## config.mk

```make
export PLATFORM = ihp-sg13g2
export DESIGN_NAME = pwm_duty_capture
export DESIGN_NICKNAME = d
export VERILOG_FILES = /design/src/rtl/pwm_pkg.sv /design/src/rtl/pwm_chan_meas.sv /design/src/rtl/pwm_duty_capture.sv
export SDC_FILE = /design/constraint.sdc
export NUM_CORES = 1
export LEC_CHECK = 0
export BUFFER_PORTS_ARGS = -buffer_cell sg13g2_buf_2
export CAP_MARGIN = 25
export CORE_UTILIZATION = 55
export CTS_CLUSTER_DIAMETER = 150
export DETAILED_ROUTE_END_ITERATION = 7
export PLACE_DENSITY = 0.75
export SLEW_MARGIN = 20
export SYNTH_ARGS = -nofsm -noshare
export SYNTH_HDL_FRONTEND = slang
export SYNTH_SLANG_ARGS = --single-unit
```

## constraint.sdc

```tcl
create_clock -name clk -period 1.3 [get_ports clk]
set_input_delay 0.13 -clock clk [delete_from_list [all_inputs] [get_ports clk]]
set_output_delay 0.13 -clock clk [all_outputs]
set_load 0.005 [all_outputs]
```

## src/rtl/pwm_pkg.sv

```systemverilog
// Shared definitions for the PWM duty-capture receiver: measurement states,
// default frame timing and the duty-width derivation.
package pwm_pkg;

  typedef enum logic [1:0] {
    ST_WAIT = 2'd0,
    ST_HIGH = 2'd1,
    ST_LOW  = 2'd2
  } meas_state_e;

  localparam int unsigned N_CH_DEF    = 8;
  localparam int unsigned PERIOD_DEF  = 256;
  localparam int unsigned TIMEOUT_DEF = 512;

  function automatic int unsigned duty_w(input int unsigned period);
    return $clog2(period);
  endfunction

endpackage

```

## src/rtl/pwm_chan_meas.sv

```systemverilog
// One PWM channel: synchronizer, post-reset settle window, pulse/period
// measurement FSM and flat-line timeout.
module pwm_chan_meas
  import pwm_pkg::*;
#(
  parameter int unsigned PERIOD      = PERIOD_DEF,
  parameter int unsigned TIMEOUT_CYC = TIMEOUT_DEF,
  parameter int unsigned DUTY_W      = duty_w(PERIOD)
) (
  input  logic              clk,
  input  logic              rst_n,
  input  logic              pwm_i,
  output logic [DUTY_W-1:0] duty_o,
  output logic              duty_vld_o,
  output logic              stuck_o,
  output logic              prd_err_o
);

  localparam int unsigned HI_W   = DUTY_W + 1;
  localparam int unsigned PER_W  = DUTY_W + 2;
  localparam int unsigned IDLE_W = $clog2(TIMEOUT_CYC);

  localparam logic [HI_W-1:0]   HI_MAX     = '1;
  localparam logic [HI_W-1:0]   HI_CAP     = HI_W'(PERIOD - 1);
  localparam logic [PER_W-1:0]  PER_SAT    = PER_W'(2 * PERIOD);
  localparam logic [PER_W-1:0]  PER_NOM    = PER_W'(PERIOD);
  localparam logic [IDLE_W-1:0] IDLE_LAST  = IDLE_W'(TIMEOUT_CYC - 1);
  localparam logic [DUTY_W-1:0] DUTY_MAX   = DUTY_W'(PERIOD - 1);

  meas_state_e       state_q, state_d;
  logic              s1_q, s1_d, s2_q, s2_d, s3_q, s3_d;
  logic [1:0]        settle_q, settle_d;
  logic [HI_W-1:0]   hi_cnt_q, hi_cnt_d;
  logic [PER_W-1:0]  per_cnt_q, per_cnt_d;
  logic [IDLE_W-1:0] idle_cnt_q, idle_cnt_d;
  logic [DUTY_W-1:0] duty_q, duty_d;
  logic              duty_vld_q, duty_vld_d;
  logic              stuck_q, stuck_d;
  logic              prd_err_q, prd_err_d;

  logic settled, rise, fall, edge_det, timeout;

  assign settled  = (settle_q == 2'd3);
  assign rise     = settled & s2_q & ~s3_q;
  assign fall     = settled & ~s2_q & s3_q;
  assign edge_det = rise | fall;
  assign timeout  = ~edge_det & (idle_cnt_q == IDLE_LAST);

  always_comb begin
    s1_d       = pwm_i;
    s2_d       = s1_q;
    s3_d       = s2_q;
    settle_d   = settled ? settle_q : settle_q + 2'd1;
    state_d    = state_q;
    hi_cnt_d   = hi_cnt_q;
    per_cnt_d  = per_cnt_q;
    duty_d     = duty_q;
    duty_vld_d = 1'b0;
    stuck_d    = stuck_q;
    prd_err_d  = prd_err_q;
    idle_cnt_d = idle_cnt_q + 1'b1;

    if (edge_det) begin
      idle_cnt_d = '0;
      stuck_d    = 1'b0;
    end

    unique case (state_q)
      ST_WAIT: begin
        if (rise) begin
          state_d   = ST_HIGH;
          hi_cnt_d  = HI_W'(1);
          per_cnt_d = PER_W'(1);
        end
      end
      ST_HIGH: begin
        if (hi_cnt_q != HI_MAX) hi_cnt_d = hi_cnt_q + 1'b1;
        if (per_cnt_q != PER_SAT) per_cnt_d = per_cnt_q + 1'b1;
        if (fall) begin
          duty_d     = (hi_cnt_q > HI_CAP) ? DUTY_MAX : hi_cnt_q[DUTY_W-1:0];
          duty_vld_d = 1'b1;
          state_d    = ST_LOW;
        end
      end
      ST_LOW: begin
        if (per_cnt_q != PER_SAT) per_cnt_d = per_cnt_q + 1'b1;
        if (rise) begin
          prd_err_d = (per_cnt_q != PER_NOM);
          hi_cnt_d  = HI_W'(1);
          per_cnt_d = PER_W'(1);
          state_d   = ST_HIGH;
        end
      end
      default: state_d = ST_WAIT;
    endcase

    // Timeout only fires on an edge-free cycle, so it never competes with a fall publish.
    if (timeout) begin
      duty_d     = s2_q ? DUTY_MAX : '0;
      duty_vld_d = 1'b1;
      stuck_d    = 1'b1;
      idle_cnt_d = '0;
      state_d    = ST_WAIT;
    end
  end

  always_ff @(posedge clk or negedge rst_n) begin
    if (!rst_n) begin
      state_q    <= ST_WAIT;
      s1_q       <= 1'b0;
      s2_q       <= 1'b0;
      s3_q       <= 1'b0;
      settle_q   <= '0;
      hi_cnt_q   <= '0;
      per_cnt_q  <= '0;
      idle_cnt_q <= '0;
      duty_q     <= '0;
      duty_vld_q <= 1'b0;
      stuck_q    <= 1'b0;
      prd_err_q  <= 1'b0;
    end else begin
      state_q    <= state_d;
      s1_q       <= s1_d;
      s2_q       <= s2_d;
      s3_q       <= s3_d;
      settle_q   <= settle_d;
      hi_cnt_q   <= hi_cnt_d;
      per_cnt_q  <= per_cnt_d;
      idle_cnt_q <= idle_cnt_d;
      duty_q     <= duty_d;
      duty_vld_q <= duty_vld_d;
      stuck_q    <= stuck_d;
      prd_err_q  <= prd_err_d;
    end
  end

  assign duty_o     = duty_q;
  assign duty_vld_o = duty_vld_q;
  assign stuck_o    = stuck_q;
  assign prd_err_o  = prd_err_q;

endmodule

```

## src/rtl/pwm_duty_capture.sv

```systemverilog
// Multi-channel PWM duty recovery: one independent measurement slice per
// line, outputs packed channel-major onto flat buses.
module pwm_duty_capture
  import pwm_pkg::*;
#(
  parameter  int unsigned N_CH        = N_CH_DEF,
  parameter  int unsigned PERIOD      = PERIOD_DEF,
  parameter  int unsigned TIMEOUT_CYC = TIMEOUT_DEF,
  localparam int unsigned DUTY_W      = duty_w(PERIOD)
) (
  input  logic                     clk,
  input  logic                     rst_n,
  input  logic [N_CH-1:0]          pwm_in,
  output logic [N_CH*DUTY_W-1:0]   duty_o,
  output logic [N_CH-1:0]          duty_vld_o,
  output logic [N_CH-1:0]          stuck_o,
  output logic [N_CH-1:0]          prd_err_o
);

  for (genvar c = 0; c < N_CH; c++) begin : g_ch
    pwm_chan_meas #(
      .PERIOD      (PERIOD),
      .TIMEOUT_CYC (TIMEOUT_CYC),
      .DUTY_W      (DUTY_W)
    ) u_meas (
      .clk        (clk),
      .rst_n      (rst_n),
      .pwm_i      (pwm_in[c]),
      .duty_o     (duty_o[c*DUTY_W +: DUTY_W]),
      .duty_vld_o (duty_vld_o[c]),
      .stuck_o    (stuck_o[c]),
      .prd_err_o  (prd_err_o[c])
    );
  end

endmodule
```

## ihp-sg13g2_excerpts/config.mk

```make
# Some lines of ihp-sg13g2/config.mk
# A value set with ?= is a default, which the design's own settings replace.
export DONT_USE_CELLS += \
sg13g2_lgcp_1 \
sg13g2_sighold \
sg13g2_slgcp_1 \
sg13g2_dfrbp_2
export IO_PLACER_V ?= Metal2
export IO_PLACER_H ?= Metal3
export CORE_MARGIN ?= 17.5
export PLACE_DENSITY ?= 0.65
export MIN_ROUTING_LAYER    ?= Metal2
export MAX_ROUTING_LAYER    ?= Metal5
```

## ihp-sg13g2_excerpts/tech.lef

```lef
# Some lines of ihp-sg13g2/lef/sg13g2_tech.lef
LAYER Metal1
  TYPE ROUTING ;
  DIRECTION HORIZONTAL ;
  PITCH 0.42 ;
  WIDTH 0.16 ;
END Metal1
LAYER Metal2
  TYPE ROUTING ;
  DIRECTION VERTICAL ;
  PITCH 0.48 ;
  WIDTH 0.20 ;
END Metal2
LAYER Metal3
  TYPE ROUTING ;
  DIRECTION HORIZONTAL ;
  PITCH 0.42 ;
  WIDTH 0.20 ;
END Metal3
LAYER Metal4
  TYPE ROUTING ;
  DIRECTION VERTICAL ;
  PITCH 0.48 ;
  WIDTH 0.20 ;
END Metal4
LAYER Metal5
  TYPE ROUTING ;
  DIRECTION HORIZONTAL ;
  PITCH 0.42 ;
  WIDTH 0.20 ;
END Metal5
# Some lines of ihp-sg13g2/lef/sg13g2_stdcell.lef
SITE CoreSite
  CLASS CORE ;
  SIZE 0.48 BY 3.78 ;
END CoreSite
```

## ihp-sg13g2_excerpts/setRC.tcl

```tcl
# Some lines of ihp-sg13g2/setRC.tcl
# kohm/um and pF/um, for estimates until the routed wires are extracted.
set_layer_rc -layer Metal2 -resistance 2.53519E-03 -capacitance 1.69121E-04
set_layer_rc -layer Metal3 -resistance 1.54329E-03 -capacitance 1.82832E-04
set_layer_rc -layer Metal4 -resistance 6.31424E-04 -capacitance 1.66454E-04
set_layer_rc -layer Metal5 -resistance 6.84051E-04 -capacitance 8.57431E-05
set_wire_rc -signal -resistance 2.07259E-03 -capacitance 1.73072E-04
set_wire_rc -clock -resistance 2.48603E-03 -capacitance 1.44812E-04
```

## ihp-sg13g2_excerpts/cells.lib

```liberty
/* An excerpt, not the whole library; the values are those that the flow read. It holds, for a
   selection of cell families, the type with the most total area after synthesis of the first run.
   Some cells of the worst setup path after layout of the first run are included. Some of that
   path's arcs have their delay table, in full. The other tables are samples, cut to their first
   index points. Other cells, attributes and tables are omitted. */
/* ihp-sg13g2/lib/sg13g2_stdcell_typ_1p20V_25C.lib */
library (sg13g2_stdcell_typ_1p20V_25C) {
  delay_model : table_lookup;
  capacitive_load_unit (1,pf);
  leakage_power_unit : "1pW";
  time_unit : "1ns";
  voltage_unit : "1V";
  nom_temperature : 25;
  nom_voltage : 1.2;
  operating_conditions (sg13g2_stdcell_typ_1p20V_25C) {
    process : 1;
    temperature : 25;
    voltage : 1.2;
  }
  lu_table_template (TIMING_DELAY_7x7ds1) {
    variable_1 : input_net_transition;
    variable_2 : total_output_net_capacitance;
  }
  power_lut_template (passive_POWER_7x1ds1) {
    variable_1 : input_transition_time;
  }
  cell (sg13g2_a221oi_1) {
    area : 14.5152;
    cell_leakage_power : 157.856;
    pin (Y) {
      direction : "output";
      function : "!((A1*A2)+(B1*B2)+C1)";
    }
    pin (A1) {
      direction : "input";
      capacitance : 0.00296655;
    }
    pin (A2) {
      direction : "input";
      capacitance : 0.00300247;
    }
    pin (B1) {
      direction : "input";
      capacitance : 0.00292453;
    }
    pin (B2) {
      direction : "input";
      capacitance : 0.00302059;
    }
    pin (C1) {
      direction : "input";
      capacitance : 0.0028559;
    }
  }
  cell (sg13g2_and4_2) {
    area : 16.3296;
    pin (X) {
      direction : "output";
      function : "(A*B*C*D)";
      timing () {
        related_pin : "B";
        timing_sense : positive_unate;
        timing_type : combinational;
        cell_rise (TIMING_DELAY_7x7ds1) {
          index_1 ("0.0186, 0.0966, 0.174, 0.3294, 0.6408, 1.263, 2.5074");
          index_2 ("0.001, 0.0468, 0.078, 0.1296, 0.216, 0.36, 0.6");
          values ( \
            "0.155848, 0.25536, 0.30266, 0.376285, 0.496737, 0.69657, 1.02923", \
            "0.186775, 0.286222, 0.333966, 0.40784, 0.528726, 0.729299, 1.0614", \
            "0.213057, 0.31363, 0.361474, 0.435589, 0.556512, 0.756445, 1.08883", \
            "0.255704, 0.359395, 0.407489, 0.482379, 0.603375, 0.803227, 1.13588", \
            "0.320903, 0.430683, 0.48027, 0.554422, 0.675076, 0.875278, 1.20759", \
            "0.414826, 0.538418, 0.589043, 0.663242, 0.784082, 0.982781, 1.3152", \
            "0.547761, 0.693038, 0.749237, 0.828113, 0.949777, 1.14785, 1.47862" \
          );
        }
      }
    }
    pin (A) {
      direction : "input";
      capacitance : 0.00237367;
    }
    pin (B) {
      direction : "input";
      capacitance : 0.00249258;
    }
    pin (C) {
      direction : "input";
      capacitance : 0.00249039;
    }
    pin (D) {
      direction : "input";
      capacitance : 0.0024971;
    }
  }
  cell (sg13g2_buf_1) {
    area : 7.2576;
    cell_leakage_power : 110.317;
    pin (X) {
      direction : "output";
      function : "A";
    }
    pin (A) {
      direction : "input";
      capacitance : 0.00226339;
    }
  }
  cell (sg13g2_dfrbpq_1) {
    area : 48.9888;
    cell_leakage_power : 510.516;
    pin (Q) {
      direction : "output";
      function : "IQ";
      timing () {
        related_pin : "CLK";
        timing_sense : non_unate;
        timing_type : rising_edge;
        cell_rise (TIMING_DELAY_7x7ds1) {
          index_1 ("0.0186, 0.0966, 0.174, 0.3294, 0.6408, 1.263, 2.5074");
          index_2 ("0.001, 0.0234, 0.039, 0.0648, 0.108, 0.18, 0.3");
          values ( \
            "0.156312, 0.221556, 0.264872, 0.336742, 0.456284, 0.655461, 0.98727", \
            "0.193883, 0.259702, 0.303134, 0.374646, 0.494267, 0.693571, 1.02603", \
            "0.219552, 0.28525, 0.328671, 0.400172, 0.519756, 0.718981, 1.05283", \
            "0.258003, 0.323679, 0.367198, 0.438686, 0.558207, 0.75734, 1.0894", \
            "0.313349, 0.378983, 0.422406, 0.494019, 0.613563, 0.812697, 1.14462", \
            "0.389671, 0.455303, 0.498808, 0.570266, 0.689911, 0.889149, 1.22102", \
            "0.492522, 0.55849, 0.601935, 0.673454, 0.793027, 0.992345, 1.32417" \
          );
        }
      }
    }
    pin (CLK) {
      direction : "input";
      capacitance : 0.00276968;
      internal_power () {
        rise_power (passive_POWER_7x1ds1) {
          index_1 ("0.0186, 0.0966");
          values ( \
            "0.0110468, 0.0106605" \
          );
        }
      }
    }
    pin (D) {
      direction : "input";
      capacitance : 0.00141962;
    }
    pin (RESET_B) {
      direction : "input";
      capacitance : 0.00508666;
    }
    ff (IQ,IQN) {
      clear : "RESET_B'";
      clocked_on : "CLK";
      next_state : "D";
    }
  }
  cell (sg13g2_nor2_1) {
    area : 7.2576;
    cell_leakage_power : 82.9235;
    pin (Y) {
      direction : "output";
      function : "!(A+B)";
    }
    pin (A) {
      direction : "input";
      capacitance : 0.00304068;
    }
    pin (B) {
      direction : "input";
      capacitance : 0.00291906;
    }
  }
  cell (sg13g2_o21ai_1) {
    area : 9.072;
    cell_leakage_power : 126.64;
    pin (Y) {
      direction : "output";
      function : "!((A1+A2)*B1)";
    }
    pin (A1) {
      direction : "input";
      capacitance : 0.00337155;
    }
    pin (A2) {
      direction : "input";
      capacitance : 0.0033406;
    }
    pin (B1) {
      direction : "input";
      capacitance : 0.00320963;
    }
  }
  cell (sg13g2_or2_1) {
    area : 9.072;
    pin (X) {
      direction : "output";
      function : "(A+B)";
      timing () {
        related_pin : "B";
        timing_sense : positive_unate;
        timing_type : combinational;
        cell_fall (TIMING_DELAY_7x7ds1) {
          index_1 ("0.0186, 0.0966, 0.174, 0.3294, 0.6408, 1.263, 2.5074");
          index_2 ("0.001, 0.0234, 0.039, 0.0648, 0.108, 0.18, 0.3");
          values ( \
            "0.0860163, 0.150795, 0.186651, 0.244755, 0.340859, 0.500857, 0.767174", \
            "0.117977, 0.183621, 0.219802, 0.277703, 0.373874, 0.533891, 0.800031", \
            "0.140645, 0.207804, 0.244218, 0.302437, 0.398807, 0.558768, 0.825166", \
            "0.173712, 0.24389, 0.280525, 0.338969, 0.435678, 0.595908, 0.862273", \
            "0.219241, 0.296161, 0.333912, 0.39195, 0.488291, 0.648049, 0.914875", \
            "0.278542, 0.368128, 0.406942, 0.465618, 0.561354, 0.720658, 0.987016", \
            "0.355177, 0.464747, 0.507278, 0.568846, 0.667107, 0.827075, 1.09223" \
          );
        }
      }
    }
    pin (A) {
      direction : "input";
      capacitance : 0.00246875;
    }
    pin (B) {
      direction : "input";
      capacitance : 0.00229712;
    }
  }
}
```

---- The excerpt's cells in the synthesized netlist of the first run ----
instances and area
  cell type                      number  total area (sq um)
  dfrbpq_1                       368     18027.9
  nor2_1                         198     1437.0
  o21ai_1                        143     1297.3
  buf_1                          177     1284.6
  a221oi_1                       77      1117.7
  or2_1                          39      353.8
  types not in the excerpt (25)  1224    12308.3
  total                          2226    35826.5

---- Slew, load and delay along the final worst setup path of the first run ----
Extracted parasitics: loads include the wires, and delays are computed at the effective capacitance, not at the whole load.
launch
  path type ............................... reg2reg
  clock arrival at the launching flip-flop .. 0.3264 ns
arc by arc
  cell type  pins    edge in and out  input wire delay (ns)  slew at the input (ns)  fanout  load capacitance (pF)  arc delay (ns)
  dfrbpq_1   CLK->Q  rise->rise       0.0000                 0.0252                  4       0.0231                 0.2236
  and4_2     B->X    rise->rise       0.0004                 0.1000                  7       0.0347                 0.2607
  nand3_1    B->Y    rise->fall       0.0007                 0.1052                  2       0.0067                 0.1180
  or2_1      B->X    fall->fall       0.0001                 0.0841                  2       0.0068                 0.1299
  buf_1      A->X    fall->fall       0.0001                 0.0387                  8       0.0353                 0.1431
  a221oi_1   B2->Y   fall->rise       0.0006                 0.1147                  1       0.0055                 0.1822
at the end point
  arrival ................................. 1.3859 ns
  data required time ...................... 1.4723 ns
  slack ................................... 0.0864 ns

==> run_results.csv, run 1 <==
group,metric,value,unit
worst_setup_path,r2r-end,"g_ch[0].u_meas.duty_o[3]",
floorplan,die_h,290,um
clock_network,cts_tree,"built",
floorplan,n_tap_cell,0,
placement,place.gp.congestion,0.481,
timing,slew_violations,0,
final_layout,drive_gt1_share,9.18,%
placement,port_buffers,97,
worst_setup_path,reg2reg_slack,0.09,ns
floorplan,fp-row-count,67,
floorplan,dieArea,84200,sq um
routing,drtIter0Drc,1049,
timing,clock-skew-final,0.00839,ns
floorplan,initial_core_util,55.5,%
power,p_total,35.4,mW
worst_setup_path,cp_max_fo,8,
final_layout,final_cell_area,37600,sq um
timing,slew_headroom,84.9,%
grt,antenna_found_initial,0,
worst_setup_path,crit_path_top_delay_cell,"and4_2",
timing,hold_slack,0.169,ns
status,status,"complete, no violations",
yosys,post_synth.cell_area_avg,16.1,sq um
routing,ant_nets,0,
worst_setup_path,worst_ep_required_time,1.47,ns
yosys,synth_nets,2236,
yosys,ys_seq_elements,368,
run,max_cap_violations,0,
clock_network,numCtsBuffers,55,
worst_setup_path,worst-path-stages,5,
grt,grt_max_degree,9,
grt,grt_pass1_wl,89.9,mm
clock_network,h-tree-depth,3,
worst_setup_path,crit_path_start_kind,"flop",
clock_network,cts_sinks,368,
power,power_density,943,nW/um^2
grt,grt_overflow,0,
yosys,synth_cell_type_count,31,
timing,min_period,1.21,ns
timing,drv_fanout,0,
worst_setup_path,critical_path_class,"reg -> reg",
final_layout,antenna_cells,0,
placement,dp_hpwl,40.4,mm
clock_network,clk_pin_slew_worst_paths,0.03,ns
final_layout,final_cell_mix,"368 x dfrbpq_1, 198 x nor2_1, 163 x buf_1, 152 x inv_1, 143 x o21ai_1",
routing,drc,0,
floorplan,io_pins,98,
routing,drt-total-wl,54.5,mm
timing,tightest_slew,0.379,ns
timing,period_share,93.4,%
grt,grt_usage,8.39,%
clock_network,cts_buffer_depth,3,
yosys,syn_area,35800,sq um
worst_setup_path,cp_num_buf_inv,1,
worst_setup_path,critical-path-top-delay-family,"simple AND/OR/NAND/NOR gates",
worst_setup_path,cp_data_arrival_time,1.39,ns
routing,first_pass_iters,5,
timing,hold_violations,0,
routing,vias,14845,
worst_setup_path,r2r-start,"g_ch[0].u_meas.idle_cnt_q[1]",
worst_setup_path,slowest_delay,0.26,ns
final_layout,syn2layout_area_growth,4.90,%
worst_setup_path,cp_cell_sequence,"and4_2 > nand3_1 > or2_1 > buf_1 > a221oi_1",
routing,routedWlPerCell,24.4,um
final_layout,fin_util,58.2,%
yosys,yosysWarnings,1,
worst_hold_path,hp-class,"in -> async",
timing,clock.fmax,824,MHz
worst_setup_path,end_kind,"flop",
yosys,ys_seq_area_share,50.3,%
power,ir_drop,0.0239,V
floorplan,core_area,64600,sq um
placement,placed_area,35000,sq um
yosys,syn_inst,2226,
clock_network,clock-root-buffer,"buf_8",
grt,first_global_vias,14665,
worst_setup_path,r2r_cells,5,
clock_network,clk_latency,0.33,ns
yosys,synth_flop_cell,"dfrbpq_1",
final_layout,final_common_cell,"dfrbpq_1",
routing,viasPerCell,6.65,
power,p_leak,1930,nW
timing,setup_viol,0,
final_layout,fin_nets,2242,
floorplan,die_w,290,um
timing repair:
item / 4_1_cts / 5_1_grt
gates resized for setup: 0 / 9
setup buffers: 0 / 7
endpoints found under the setup margin: 5 / 28
hold endpoints to repair: 8 / 0
pin swaps: 1 / 4
hold buffers: 8 / 0
worst reg2reg max path, stage by stage, from the launching register on:
cell and delay, ns:
dfrbpq_1 0.22, and4_2 0.26, nand3_1 0.12, or2_1 0.13, buf_1 0.14, a221oi_1 0.18
worst max path at each step:
stage / start / to / slack (ns)
after floorplan: g_ch[2].u_meas.idle_cnt_q[0] / g_ch[2].u_meas.duty_o[0] / 0.11
after global placement: g_ch[2].u_meas.idle_cnt_q[2] / g_ch[2].u_meas.duty_o[1] / 0.03
after detailed placement: g_ch[2].u_meas.idle_cnt_q[2] / g_ch[2].u_meas.duty_o[0] / -0.02
after CTS: g_ch[2].u_meas.idle_cnt_q[2] / g_ch[2].u_meas.duty_o[3] / 0.008
after global routing: g_ch[0].u_meas.idle_cnt_q[0] / g_ch[0].u_meas.duty_o[6] / -0.001
final: g_ch[0].u_meas.idle_cnt_q[1] / g_ch[0].u_meas.duty_o[3] / 0.09
kinds of logic after synthesis:
kind of cell	Yosys count	share of synthesized area, %
XOR/XNOR	94	3.81
AO/OA/AOI/OAI	409	12.4
flip-flops	368	50.3
AND/OR/NAND/NOR	822	20.9
multiplexers	24	1.22
buffers and inverters	509	11.4
where the power goes:
part	internal, mW	total, mW	switching, mW
clock	5.84	9.02	3.18
sequential	18.5	19.9	1.43
combinational	2.97	6.49	3.52
total	27.3	35.4	8.13
cell usage after synthesis (all sizes together), types with 62 or more instances:
library cell / count / area (sq um)
a21oi: 75 / 697
a221oi: 77 / 1120
a22oi: 64 / 694
buf: 357 / 3260
dfrbpq: 368 / 18000
inv: 152 / 827
nand2: 105 / 762
nand3: 92 / 835
nand4: 62 / 675
nor2: 198 / 1440
nor3: 65 / 626
o21ai: 143 / 1300
layout make-up:
type | count | area [sq um]
fill | 3244 | 27000
sequential | 368 | 18000
multi-input combinational | 1349 | 13700
timing repair buffer | 306 | 2600
clock buffer | 57 | 2390
inverter | 152 | 827
flip-flops by register name, summed over array words and instances, names as in the netlist, 16 cells and up:
register / count
g_ch.u_meas.duty_o: 64
g_ch.u_meas.hi_cnt_q: 72
g_ch.u_meas.idle_cnt_q: 72
g_ch.u_meas.per_cnt_q: 80
g_ch.u_meas.settle_q: 16
g_ch.u_meas.state_q: 16
metrics by stage:
step | TNS (ns) | instances | setup slack [ns]
floorplan | 0 | 2226 | 0.105
global placement | 0 | 2160 | 0.0308
detailed placement | -0.0422 | 2160 | -0.0210
CTS | 0 | 2225 | 0.00813
global route | -0.00114 | 2232 | -0.00114
finish | 0 | 2232 | 0.0864
metal layers:
layer / GRT usage [%] / routed length, um / up-vias
Metal5: 0 / 0 / -
Metal4: 0.142 / 1660 / 0
Metal3: 12.3 / 22500 / 359
Metal2: 22.2 / 30300 / 6741
Metal1: - / - / 7745
No activity file was read; power rests on OpenSTA's default activity.
==> run 2: changes to the inputs <==
CELL_PAD_IN_SITES_DETAIL_PLACEMENT = 2   (was default)
CELL_PAD_IN_SITES_GLOBAL_PLACEMENT = 2   (was default)
CORE_UTILIZATION = 38   (was 55)
PLACE_DENSITY = default   (was 0.75)
PLACE_DENSITY_LB_ADDON = 0.1   (was default)
clock period = 1 ns   (was 1.3 ns; I/O delays follow)
==> run_results.csv, run 2 (synthesis results as in run 1) <==
group,metric,value,unit
placement,place.gp.congestion,0.465,
grt,grt_overflow,0,
grt,antenna_found_initial,0,
timing,tightest_slew,0.270,ns
worst_setup_path,crit_start,"g_ch[2].u_meas.s3_q",
timing,min_period,1.09,ns
routing,metal2Wirelength,43.4,mm
timing,clock-skew-final,0.0107,ns
worst_setup_path,cp_data_arrival_time,1.26,ns
final_layout,drive_gt1_share,22.2,%
power,ir_drop,0.0175,V
run,max_cap_violations,0,
worst_setup_path,cp_num_buf_inv,2,
timing,slew_headroom,89.2,%
clock_network,cts_sinks,368,
timing,clock.fmax,918,MHz
timing,slew_violations,0,
worst_setup_path,worst-path-stages,6,
timing,hold_violations,0,
clock_network,clock-root-buffer,"buf_16",
final_layout,final_cell_mix,"416 x buf_1, 308 x dfrbpq_1, 229 x buf_2, 173 x nor2_1, 152 x inv_1",
grt,grt_pass1_wl,118,mm
worst_setup_path,r2r_cells,6,
routing,drtIter0Drc,641,
floorplan,core_area,92800,sq um
routing,wl_metal3,30.2,mm
routing,drt-total-wl,74.1,mm
clock_network,clk_latency,0.29,ns
timing,fin_ws,-0.0891,ns
timing,drv_fanout,0,
worst_setup_path,end_kind,"flop",
final_layout,syn2layout_area_growth,20.6,%
timing,fin_setup_tns,-2.48,ns
worst_setup_path,reg2reg_slack,-0.09,ns
clock_network,cts_buffer_depth,3,
floorplan,dieArea,117000,sq um
clock_network,cts_tree,"built",
placement,port_buffers,97,
final_layout,antenna_cells,0,
final_layout,largest_register_ffs,80,
worst_setup_path,worst_ep_required_time,1.17,ns
routing,routedWlPerCell,27.6,um
worst_setup_path,critical_path_class,"reg -> reg",
worst_setup_path,crit_path_top_delay_cell,"or3_1",
clock_network,clk_pin_slew_worst_paths,0.03,ns
clock_network,h-tree-depth,3,
placement,placed_area,38300,sq um
worst_setup_path,slowest_delay,0.20,ns
floorplan,die_h,342,um
routing,viasPerCell,6.09,
routing,wl_metal4,508,um
floorplan,io_pins,98,
timing,period_share,109,%
power,swShare,23.9,%
worst_setup_path,r2r-end,"g_ch[2].u_meas.hi_cnt_q[5]",
floorplan,initial_core_util,38.6,%
status,status,"finished with violations",
power,clkPwrFrac,25.3,%
worst_setup_path,cp_cell_sequence,"nand3b_1 > or3_1 > buf_4 > buf_1 > and2_1 > or4_1",
final_layout,fin_nets,2690,
timing,setup_viol,80,
worst_setup_path,cp-endpoint,"g_ch[2].u_meas.hi_cnt_q[5]",
grt,first_global_vias,18072,
power,power_frac_seq,50.7,%
clock_network,numCtsBuffers,55,
floorplan,die_w,342,um
worst_setup_path,r2r-start,"g_ch[2].u_meas.s3_q",
power,p_int,38.2,mW
routing,ant_nets,0,
power,p_leak,3310,nW
floorplan,n_tap_cell,0,
worst_setup_path,critical-path-top-delay-family,"simple AND/OR/NAND/NOR gates",
timing,grt_setup_unrepaired,"true",
grt,grt_usage,8.11,%
final_layout,reg_top3,"g_ch.u_meas.per_cnt_q (80), g_ch.u_meas.hi_cnt_q (72), g_ch.u_meas.idle_cnt_q (72)",
worst_hold_path,hp-class,"in -> async",
placement,dp_hpwl,54.2,mm
final_layout,fin_util,46.6,%
routing,drc,0,
power,p_sw,12.0,mW
grt,grt_max_degree,9,
floorplan,fp-row-count,80,
final_layout,final_common_cell,"buf_1",
routing,vias,16312,
worst_setup_path,cp_max_fo,4,
worst_setup_path,crit_path_start_kind,"flop",
final_layout,regMostFlops,"g_ch.u_meas.per_cnt_q",
routing,first_pass_iters,5,
power,power_frac_comb,24.0,%
final_layout,final_cell_area,43200,sq um
power,power_density,1160,nW/um^2
status,failed_checks,"negative setup slack",
[run 2: cell count changes in the layout (fill, tap and decap cells not counted), sizes merged]
| cell | previous run | this run |
|---|---|---|
| buf | 355 | 803 |
[run 2: layout make-up]
type | instances | area (sq um)
repair buffers | 754 | 7240
fillers | 5920 | 49500
clock buffers | 57 | 2590
multi-input cells | 1349 | 14400
inverters | 152 | 827
flip-flops and latches | 368 | 18100
[run 2: timing repair]
action | 4_1_cts | 5_1_grt
setup buffers | 62 | 65
pin swaps | 75 | 159
endpoints found under the hold margin | 8 | 0
hold buffers | 8 | 0
gates resized for setup | 104 | 218
endpoints found under the setup margin | 178 | 267
[run 2: how the worst min path moves through the flow]
stage | depth (start not counted) | end
6_report | 1 | g_ch[5].u_meas.duty_vld_o
2_1_floorplan | 0 | g_ch[0].u_meas.s1_q
5_1_grt | 1 | g_ch[5].u_meas.duty_vld_o
4_1_cts | 1 | g_ch[5].u_meas.duty_vld_o
3_5_place_dp | 0 | g_ch[5].u_meas.s2_q
3_3_place_gp | 0 | g_ch[5].u_meas.s2_q
[run 2: layer usage]
metal / share of wire, % / vias up / global-route usage [%]
Metal5: 0 / - / 0
Metal4: 0.69 / 0 / 0.0180
Metal3: 41 / 80 / 12.2
Metal2: 59 / 7583 / 21.0
Metal1: - / 8649 / -
[run 2: through the flow]
stage / setup WS (ns) / power (mW) / hold WS [ns] / instances
2_1_floorplan: -0.153 / 32.3 / 0.132 / 2226
3_3_place_gp: -0.0658 / 36.2 / 0.185 / 2503
3_5_place_dp: -0.295 / 36.6 / 0.189 / 2507
4_1_cts: -0.0838 / 49.9 / 0.0352 / 2633
5_1_grt: -0.181 / 52.6 / 0.0375 / 2680
6_report: -0.0891 / 50.2 / 0.0871 / 2680
[run 2: power groups by stage]
stage	combinational (mW)	clock [mW]	sequential, mW
finish	12.0	12.7	25.4
global placement	10.7	0	25.4
floorplan	7.43	0	24.8
global route	13.4	13.5	25.7
detailed placement	11.2	0	25.5
CTS	11.6	12.9	25.4
[run 2: worst register-to-register path: cells and delay by family, from the launching register on]
kind / cells / stage delay (ns)
AND/OR/NAND/NOR: 4 / 0.62
flip-flops: 1 / 0.19
buffers and inverters: 2 / 0.16
